$ cat src/rtl/debug_uart_tx.sv
// debug_uart_tx: buffers debug byte strobes in a small FIFO and sends each
// byte as an 8N1 UART frame, LSB first. Back-to-back frames are contiguous.
//
// state | meaning
// IDLE  | line high, waiting for a buffered byte
// START | start bit (line low) for one bit period
// DATA  | eight data bits, LSB first, one bit period each
// STOP  | stop bit (line high); tx_Done in its last cycle, chains to START
module debug_uart_tx #(
    parameter int CLKS_PER_BIT = 217,
    parameter int FIFO_DEPTH   = 4
) (
    input  logic       clk,
    input  logic       resetn,
    input  logic [7:0] tx_Data,
    input  logic       tx_DataValid,
    output logic       tx_Serial,
    output logic       tx_Active,
    output logic       tx_Done,
    output logic       fifo_full,
    output logic       overflow
);

    localparam int PW = $clog2(FIFO_DEPTH);
    localparam int BW = $clog2(CLKS_PER_BIT);
    localparam logic [BW-1:0] BAUD_LAST  = BW'(CLKS_PER_BIT - 1);
    localparam logic [BW-1:0] BAUD_PRE   = BW'(CLKS_PER_BIT - 2);
    localparam logic [PW:0]   FULL_COUNT = (PW + 1)'(FIFO_DEPTH);

    typedef enum logic [1:0] {IDLE, START, DATA, STOP} state_t;

    logic [7:0]    mem [FIFO_DEPTH];
    logic [PW-1:0] wr_ptr;
    logic [PW-1:0] rd_ptr;
    logic [PW:0]   count;
    logic [PW:0]   count_next;
    logic          push;
    logic          pop;
    logic          empty;
    logic          bit_end;

    state_t        state;
    logic [BW-1:0] baud;
    logic [2:0]    bit_idx;
    logic [7:0]    shift;

    // Push/pop qualification; fullness uses the registered (pre-edge) flag
    always_comb begin
        push       = tx_DataValid & ~fifo_full;
        empty      = (count == '0);
        bit_end    = (baud == BAUD_LAST);
        pop        = ~empty & ((state == IDLE) | ((state == STOP) & bit_end));
        count_next = count;
        if (push & ~pop) begin
            count_next = count + 1'b1;
        end else if (~push & pop) begin
            count_next = count - 1'b1;
        end
    end

    // Byte storage; contents are don't-care once pointers are reset
    always_ff @(posedge clk) begin
        if (push) begin
            mem[wr_ptr] <= tx_Data;
        end
    end

    // FIFO pointers, occupancy, full flag and sticky overflow
    always_ff @(posedge clk or negedge resetn) begin
        if (!resetn) begin
            wr_ptr    <= '0;
            rd_ptr    <= '0;
            count     <= '0;
            fifo_full <= 1'b0;
            overflow  <= 1'b0;
        end else begin
            if (push) begin
                wr_ptr <= wr_ptr + 1'b1;
            end
            if (pop) begin
                rd_ptr <= rd_ptr + 1'b1;
            end
            count     <= count_next;
            fifo_full <= (count_next == FULL_COUNT);
            overflow  <= overflow | (tx_DataValid & fifo_full);
        end
    end

    // Frame sequencer with registered line, active and done outputs
    always_ff @(posedge clk or negedge resetn) begin
        if (!resetn) begin
            state     <= IDLE;
            baud      <= '0;
            bit_idx   <= '0;
            shift     <= '0;
            tx_Serial <= 1'b1;
            tx_Active <= 1'b0;
            tx_Done   <= 1'b0;
        end else begin
            tx_Done <= 1'b0;
            case (state)
                IDLE: begin
                    tx_Serial <= 1'b1;
                    tx_Active <= 1'b0;
                    if (pop) begin
                        shift     <= mem[rd_ptr];
                        baud      <= '0;
                        bit_idx   <= '0;
                        tx_Serial <= 1'b0;
                        tx_Active <= 1'b1;
                        state     <= START;
                    end
                end
                START: begin
                    if (bit_end) begin
                        baud      <= '0;
                        tx_Serial <= shift[0];
                        state     <= DATA;
                    end else begin
                        baud <= baud + 1'b1;
                    end
                end
                DATA: begin
                    if (bit_end) begin
                        baud    <= '0;
                        bit_idx <= bit_idx + 1'b1;
                        shift   <= {1'b0, shift[7:1]};
                        if (bit_idx == 3'd7) begin
                            tx_Serial <= 1'b1;
                            state     <= STOP;
                        end else begin
                            tx_Serial <= shift[1];
                        end
                    end else begin
                        baud <= baud + 1'b1;
                    end
                end
                STOP: begin
                    // Registered pulse lands in the final stop-bit cycle
                    if (baud == BAUD_PRE) begin
                        tx_Done <= 1'b1;
                    end
                    if (bit_end) begin
                        baud <= '0;
                        if (pop) begin
                            shift     <= mem[rd_ptr];
                            bit_idx   <= '0;
                            tx_Serial <= 1'b0;
                            state     <= START;
                        end else begin
                            tx_Active <= 1'b0;
                            state     <= IDLE;
                        end
                    end else begin
                        baud <= baud + 1'b1;
                    end
                end
                default: begin
                    state <= IDLE;
                end
            endcase
        end
    end

endmodule

$ cat config.mk
export PLATFORM = ihp-sg13g2
export DESIGN_NAME = debug_uart_tx
export DESIGN_NICKNAME = d
export VERILOG_FILES = /design/src/rtl/debug_uart_tx.sv
export SDC_FILE = /design/constraint.sdc
export NUM_CORES = 1
export LEC_CHECK = 0
export BUFFER_PORTS_ARGS = -buffer_cell sg13g2_buf_2
export CORE_MARGIN = 25
export CORE_UTILIZATION = 50
export CTS_CLUSTER_SIZE = 4
export DETAILED_ROUTE_END_ITERATION = 6
export GPL_ROUTABILITY_DRIVEN = 0
export PLACE_DENSITY = 0.68
export SLEW_MARGIN = 15
export SYNTH_ARGS = -nofsm -noshare
export SYNTH_HDL_FRONTEND = slang
export SYNTH_SLANG_ARGS = --single-unit
$ cat constraint.sdc
create_clock -name clk -period 1.3 [get_ports clk]
set_input_delay 0.065 -clock clk [delete_from_list [all_inputs] [get_ports clk]]
set_output_delay 0.065 -clock clk [all_outputs]
set_load 0.05 [all_outputs]
==> out/qor.yml, run 1 <==
pwr:
  p_sw_mw: 1.48
  p_sw_share_pct: 21.3
  peakVddDrop_v: 0.00947
  power_density_nw_per_um2: 1020
  combPwrFrac_pct: 19.4
  p_leak_nw: 327
  intPower_mw: 5.48
  pwr-share-seq_pct: 58.1
  clkPwrFrac_pct: 22.5
global_route:
  antenna_found_initial: 0
  gr-usage-all-layers_pct: 5.29
  grt_pass1_wl_um: 14300
  grt_overflow_total: 0
  first_global_vias: 2256
  grt_max_degree: 17
critical_path:
  critPathKind: "flip-flop to flip-flop"
  worstPathCellList: "nor2b_1 -> and4_2 -> buf_1 -> nand4_1 -> o21ai_1 -> mux2_1"
  arrival_ns: 1.40
  r2r_start: "baud[3]"
  startpoint_type: "flip-flop"
  critPathMaxFanout: 6
  cp-end-kind: "flip-flop"
  max_stage_delay_ns: 0.24
  slowest_stage: "and4_2"
  required_ns: 1.52
  r2r_end: "state[0]"
  r2r_cells: 6
  r2r_slack_ns: 0.12
place:
  hpwlAfterDp_um: 6200
  portBuffers: 15
  preCtsSetupSlack_ns: 0.140
sta:
  timing.final.crit_share_pct: 90.7
  rsz0062_at_grt: "no"
  slew_headroom_pct: 90.2
  setup_viol: 0
  fin_crit_ns: 1.18
  drv_slew: 0
  drv_fanout: 1
  timing.final.ws_setup_ns: 0.121
  hold_viol: 0
  max_freq_ghz: 0.848
  tns_ns: 0
  worst_slew_pin_slew_ns: 0.245
  skew_ns: 0.00701
hold_path:
  worstHoldStart: "overflow"
  holdPathStages: 1
  min_to: "overflow"
  worstHoldPathType: "flip-flop to flip-flop"
routing:
  via_per_inst: 5.85
  wl_per_cell_um: 24.1
  vias: 2130
  ant_nets: 0
  drt-pass1-iter-count: 4
  drc: 0
  drtIter0Drc: 119
  wirelength_um: 8760
clocking:
  root_buffer: "buf_4"
  htreeDepth: 4
  cts.sinks: 65
  postCtsSetupBuffers: 0
  cts_tree: "done"
  numCtsBuffers: 17
  path_clk_slew_ns: 0.03
  clockBufferDepth: 2
  cts_resized: 0
  clk_latency_ns: 0.34
run_status:
  outcome: "finished with violations"
  violations: "fanout limit"
layout:
  layout-drive-gt1-share_pct: 13.2
  n_antenna_cell: 0
  fillers: 568
  final_nets: 362
  seq_area_um2: 3180
  multi_input_area_um2: 2380
  area_growth_pct: 17.5
yosys:
  netlist_top_cells_area: "dfrbpq_1, mux2_1, mux4_1, o21ai_1, nand2_1"
  synth_top_area_share_pct: 55.0
  ys_seq_elements: 65
  synth_common_cells: "dfrbpq_1, mux2_1, o21ai_1"
  ys_seq_area_share_pct: 55.0
  synth_most_common_cell: "dfrbpq_1"
  synth.distinct_cells: 32
  synth_top_cell_by_area: "dfrbpq_1"
  netlist_instances: 261
  synthFlopType: "dfrbpq_1"
  ys_warn_count: 1
  synth_area_um2: 5790
  syn_avg_cell_area_um2: 22.2
floorplan:
  core-area_um2: 11300
  ioPinCount: 16
  tap_cells: 0
  start_util_pct: 51.1
  die_area_um2: 24800
  num_rows: 28
  die_x_um: 158
  dieHeight_um: 158
job:
  cap_violations: 0
sequential cells by signal (all words and copies together), names as in the netlist:
name and flops:
tx_Done 1, tx_Active 1, tx_Serial 1, state 2, count 3, baud 8
wr_ptr 2, fifo_full 1, mem 32, overflow 1, bit_idx 3, shift 8
rd_ptr 2
worst max-delay path by stage:
stage	from	slack (ns)	to	cells past startpoint
floorplan	count[0]	0.17	shift[1]	6
global placement	baud[0]	0.16	state[0]	6
detailed placement	baud[3]	0.14	state[0]	6
CTS	baud[0]	0.13	state[0]	6
global route	baud[0]	0.02	bit_idx[1]	6
finish	baud[3]	0.12	state[0]	6
kinds of logic after synthesis:
kind of cell | synth area share [%]
simple gates | 11.8
flops | 55.0
mux | 20.9
compound gates | 6.40
buf+inv | 3.70
xor+xnor | 2.01
other cells | 0.125
power groups by stage:
| stage | clock network, mW | logic, mW | registers [mW] |
|---|---|---|---|
| 6_report | 1.57 | 1.35 | 4.04 |
| 5_1_grt | 1.69 | 1.49 | 4.11 |
| 4_1_cts | 1.59 | 1.36 | 4.04 |
| 3_5_place_dp | 0 | 1.33 | 4.06 |
| 3_3_place_gp | 0 | 1.30 | 4.04 |
| 2_1_floorplan | 0 | 1.09 | 3.99 |
critical path, delay by kind of cell, from the launching register on:
kind,cells,cell delay (ns)
mux,1,0.11
buf+inv,1,0.16
flops,1,0.21
compound gates,1,0.06
simple gates,3,0.51
layer usage:
metal	wire length [µm]	vias up	share of wire, %	track usage (%)
Metal3	3750	17	43	8.01
Metal5	0	-	0	0
Metal4	65	0	0.74	0
Metal2	4940	960	56	13.8
Metal1	-	1153	-	-
what timing repair did:
| item | CTS | global route |
|---|---|---|
| hold endpoints to repair | 34 | 0 |
| setup endpoints to repair | 0 | 0 |
| hold buffers | 10 | 0 |
placed cells by master, fill, tap and decap left out, drive strengths merged:
| cell type | instances |
|---|---|
| mux2 | 50 |
| inv | 23 |
| and4 | 2 |
| dfrbpq | 65 |
| tiehi | 32 |
| dlygate4sd3 | 10 |
| mux4 | 8 |
| o21ai | 20 |
| xnor2 | 6 |
| xor2 | 2 |
| nor3 | 10 |
| nand2b | 5 |
| nor2 | 16 |
| nor2b | 5 |
| buf | 56 |
| a21o | 4 |
| and2 | 7 |
| nand4 | 2 |
| a221oi | 3 |
| nor4 | 1 |
| a22oi | 2 |
| nand2 | 17 |
| nand3 | 6 |
| a21oi | 8 |
| and3 | 1 |
| or2 | 3 |
per-stage QoR:
stage / power (mW) / hold slack [ns] / utilization (%) / instance area, µm² / cells
2_1_floorplan: 5.08 / 0.162 / - / 6010 / 292
3_3_place_gp: 5.34 / 0.269 / 54.4 / 6160 / 322
3_5_place_dp: 5.39 / 0.276 / 54.4 / 6160 / 322
4_1_cts: 6.99 / 0.286 / 60.0 / 6800 / 364
5_1_grt: 7.29 / 0.293 / 60.0 / 6800 / 364
6_report: 6.96 / 0.283 / 60.0 / 6800 / 364
final cells by class:
class                      instances  share of cell area, %
clock inverter                    15                   1.20
timing repair buffer              49                   7.15
tie                               32                   3.42
sequential                        65                   46.8
clock buffer                      17                   5.76
multi-input combinational        178                   35.0
inverter                           8                  0.640
Power figures use the tool's default switching activity.
==> inputs of run 2 (changes only) <==
--- a/config.mk
+++ b/config.mk
@@ -11,6 +11,7 @@
 export CTS_CLUSTER_SIZE = 4
 export DETAILED_ROUTE_END_ITERATION = 6
 export GPL_ROUTABILITY_DRIVEN = 0
+export MAX_ROUTING_LAYER = Metal4
 export PLACE_DENSITY = 0.68
 export SLEW_MARGIN = 15
 export SYNTH_ARGS = -nofsm -noshare
==> out/qor.yml, run 2 (synthesized netlist as in run 1, its figures left out) <==
run_status:
  outcome: "finished with violations"
  violations: "fanout limit"
sta:
  timing.hold.ws_ns: 0.283
  timing.final.ws_setup_ns: 0.124
  timing.final.crit_share_pct: 90.4
  drv_slew: 0
  drv_fanout: 1
  skew_ns: 0.00812
  rsz0062_at_grt: "no"
  hold_viol: 0
  slew_headroom_pct: 90.4
  max_freq_ghz: 0.851
  worst_slew_pin_slew_ns: 0.240
  tns_ns: 0
  setup_viol: 0
  fin_crit_ns: 1.18
pwr:
  peakVddDrop_v: 0.00938
  p_sw_share_pct: 21.3
  clkPwrFrac_pct: 22.6
  p_leak_nw: 327
  intPower_mw: 5.48
  p_sw_mw: 1.48
  power_mw: 6.96
  pwr-share-seq_pct: 58.0
  combPwrFrac_pct: 19.4
  power_density_nw_per_um2: 1020
critical_path:
  startpoint_type: "flip-flop"
  critPathKind: "flip-flop to flip-flop"
  r2r_slack_ns: 0.12
  cp-end-kind: "flip-flop"
  required_ns: 1.53
  arrival_ns: 1.40
  critPathMaxFanout: 6
layout:
  top_register: "mem"
  final_area_um2: 6800
  top_regs: "mem x32, baud x8, shift x8"
  layout-drive-gt1-share_pct: 13.2
  final_nets: 362
  largest_reg_flops: 32
  final_util_pct: 60.0
  layout.cells.non_filler: 364
  area_growth_pct: 17.5
  final_cell_mix: "dfrbpq_1, mux2_1, tiehi"
  n_antenna_cell: 0
  final_common_cell: "dfrbpq_1"
global_route:
  first_global_vias: 2266
  grt_pass1_wl_um: 14400
  grt_overflow_total: 0
  antenna_found_initial: 0
  grt_max_degree: 17
  gr-usage-all-layers_pct: 7.37
clocking:
  cts_resized: 0
  clk_latency_ns: 0.34
  path_clk_slew_ns: 0.03
  postCtsHoldBufs: 10
  clockBufferDepth: 2
  cts_tree: "done"
  numCtsBuffers: 17
  postCtsSetupBuffers: 0
  root_buffer: "buf_4"
  htreeDepth: 4
  cts.sinks: 65
floorplan:
  die_x_um: 158
  core-area_um2: 11300
  die_area_um2: 24800
  dieHeight_um: 158
  tap_cells: 0
  num_rows: 28
  ioPinCount: 16
  start_util_pct: 51.1
place:
  preCtsSetupSlack_ns: 0.140
  portBuffers: 15
  place_area_um2: 6160
  dpl.cell_count: 322
  hpwlAfterDp_um: 6200
routing:
  drc: 0
  drtIter0Drc: 102
  vias: 2115
  wl_per_cell_um: 24.0
  wirelength_um: 8750
  via_per_inst: 5.81
  ant_nets: 0
  drt-pass1-iter-count: 4
job:
  cap_violations: 0
hold_path:
  worstHoldPathType: "flip-flop to flip-flop"
-- run 2: final cells by class --
| type | count | area, µm² |
|---|---|---|
| timing repair buffer | 49 | 486 |
| fill | 568 | 4530 |
| sequential | 65 | 3180 |
| inverter | 8 | 43.5 |
| clock inverter | 15 | 81.6 |
| multi-input combinational | 178 | 2380 |
| clock buffer | 17 | 392 |
| tie | 32 | 232 |
-- run 2: per-layer routing --
| layer | track usage (%) | vias to the layer above | routed length [µm] |
|---|---|---|---|
| Metal5 | - | - | 0 |
| Metal4 | 0 | 0 | 83 |
| Metal3 | 8.03 | 16 | 3700 |
| Metal2 | 13.9 | 949 | 4970 |
| Metal1 | - | 1150 | - |
-- run 2: worst max-delay path: stages (launching register included) --
cell and delay, ns:
dfrbpq_1 0.22, nor2b_2 0.15, and4_2 0.23, buf_1 0.16, nand4_1 0.13, o21ai_1 0.06
mux2_1 0.11
-- run 2: power groups by stage --
stage	clock network, mW	logic (mW)	registers (mW)
floorplan	0	1.09	3.99
global placement	0	1.30	4.04
detailed placement	0	1.33	4.06
CTS	1.59	1.36	4.04
global route	1.69	1.49	4.11
finish	1.57	1.35	4.04
-- run 2: worst paths after layout --
check | from | end | cells past startpoint
worst max-delay path | baud[6] | state[0] | 6
worst min-delay path | overflow | overflow | 1
worst max register to register | baud[6] | state[0] | 6
worst min register to register | overflow | overflow | 1
max in group asynchronous | resetn | shift[7] | 3
min in group asynchronous | resetn | baud[0] | 2
==> inputs of run 3 (changes only) <==
--- a/config.mk
+++ b/config.mk
@@ -6,11 +6,11 @@
 export NUM_CORES = 1
 export LEC_CHECK = 0
 export BUFFER_PORTS_ARGS = -buffer_cell sg13g2_buf_2
-export CORE_MARGIN = 25
 export CORE_UTILIZATION = 50
 export CTS_CLUSTER_SIZE = 4
 export DETAILED_ROUTE_END_ITERATION = 6
 export GPL_ROUTABILITY_DRIVEN = 0
+export GPL_TIMING_DRIVEN = 0
 export MAX_ROUTING_LAYER = Metal4
 export PLACE_DENSITY = 0.68
 export SLEW_MARGIN = 15
==> out/qor.yml, run 3 (synthesized netlist as in run 1, its figures left out) <==
layout:
  n_antenna_cell: 0
  multi_input_area_um2: 2400
  final_area_um2: 7030
  top_register: "mem"
  seq_area_um2: 3200
  final_nets: 370
  layout-drive-gt1-share_pct: 18.3
  final_common_cell: "dfrbpq_1"
  largest_reg_flops: 32
  final_cell_mix: "dfrbpq_1, mux2_1, tiehi"
  layout.cells.non_filler: 372
  final_util_pct: 62.0
  top_regs: "mem x32, baud x8, shift x8"
  fillers: 563
  area_growth_pct: 21.4
routing:
  wl_metal2_um: 4920
  drtIter0Drc: 159
  wl_metal4_um: 190
  via_per_inst: 5.98
  drt-pass1-iter-count: 4
  vias: 2225
  drc: 0
  wl_per_cell_um: 24.1
  ant_nets: 0
  wirelength_um: 8960
  route.metal3.wl_um: 3850
sta:
  tns_ns: 0
  drv_fanout: 1
  skew_ns: 0.00243
  hold_viol: 0
  drv_slew: 0
  rsz0062_at_grt: "no"
  timing.final.ws_setup_ns: 0.0751
  fin_crit_ns: 1.22
  max_freq_ghz: 0.816
  worst_slew_pin_slew_ns: 0.446
  timing.final.crit_share_pct: 94.2
  slew_headroom_pct: 82.2
  setup_viol: 0
floorplan:
  core-area_um2: 11300
  die_x_um: 143
  num_rows: 28
  start_util_pct: 51.1
  ioPinCount: 16
  dieHeight_um: 143
  tap_cells: 0
  die_area_um2: 20300
critical_path:
  r2r_start: "baud[0]"
  crit_family: "buffers and inverters"
  path_buf_inv: 4
  r2r_end: "shift[0]"
  slowest_stage: "dfrbpq_2"
  cp.depth: 8
  startpoint_type: "flip-flop"
  endpoint: "shift[0]"
  max_stage_delay_ns: 0.22
  arrival_ns: 1.44
  worstPathCellList: "nor2_2 -> and4_2 -> buf_8 -> buf_8 -> o21ai_1 -> buf_8 -> buf_1 -> mux2_1"
  critPathMaxFanout: 8
  cp-end-kind: "flip-flop"
  r2r_cells: 8
  crit_start: "baud[0]"
  required_ns: 1.51
  r2r_slack_ns: 0.08
  crit_path_frequent_cell: "buf_8"
  critPathKind: "flip-flop to flip-flop"
job:
  cap_violations: 0
clocking:
  clk_latency_ns: 0.33
  root_buffer: "buf_4"
  clockBufferDepth: 2
  path_clk_slew_ns: 0.03
  numCtsBuffers: 17
  cts.sinks: 65
  cts_tree: "done"
  htreeDepth: 4
place:
  preCtsSetupSlack_ns: -0.409
  portBuffers: 15
  hpwlAfterDp_um: 6160
  dpl.cell_count: 322
  place_area_um2: 6260
global_route:
  top_usage_layer: "Metal2"
  gr-usage-all-layers_pct: 9.20
  antenna_found_initial: 0
  grtUsagemetal3_pct: 10.1
  gr-usage-metal2_pct: 17.1
  grt_overflow_total: 0
  grtUsagemetal4_pct: 0.115
  grt_pass1_wl_um: 14900
  grt_max_degree: 17
  first_global_vias: 2342
pwr:
  p_leak_nw: 318
  power_density_nw_per_um2: 1000
  peakVddDrop_v: 0.00915
hold_path:
  worstHoldPathType: "primary input to async pin"
run_status:
  violations: "fanout limit"
  outcome: "finished with violations"
## run 3: report_power, final
part / internal, mW / switching (mW) / total, mW
combinational: 0.897 / 0.575 / 1.47
clock: 0.960 / 0.580 / 1.54
sequential: 3.71 / 0.321 / 4.03
## run 3: routing by layer
metal,vias to the layer above,part of all wire [%]
Metal5,-,0
Metal1,1172,-
Metal4,0,2.1
Metal2,1012,55
Metal3,41,43
## run 3: per-stage QoR
| stage | total power, mW | hold WS, ns |
|---|---|---|
| 6_report | 7.05 | 0.0460 |
| 5_1_grt | 7.38 | 0.0390 |
| 4_1_cts | 7.08 | 0.0410 |
| 3_5_place_dp | 5.44 | 0.279 |
| 3_3_place_gp | 5.36 | 0.268 |
| 2_1_floorplan | 5.08 | 0.162 |
## run 3: worst min path at each step
stage	to	startpoint	cells past startpoint	slack (ns)
after floorplan	baud[0]	resetn	0	0.16
after global placement	overflow	tx_DataValid	2	0.27
after detailed placement	overflow	tx_DataValid	2	0.28
after CTS	tx_Done	resetn	2	0.04
after global routing	tx_Done	resetn	2	0.04
final	baud[6]	resetn	2	0.05
## run 3: area by class of cell
type                            count  share of cell area, %
Buffer                              8                   2.32
Clock buffer                       17                   5.58
Clock inverter                     15                   1.16
Inverter                            8                  0.620
Multi-Input combinational cell    178                   34.2
Sequential cell                    65                   45.5
Tie cell                           32                   3.31
Timing Repair Buffer               49                   7.36
## run 3: repair_timing
item	4_1_cts	5_1_grt
endpoints found under the hold margin	33	0
hold buffers	9	0
resized for setup	17	10
setup buffers	5	6
endpoints found under the setup margin	19	18
pin swaps	2	4
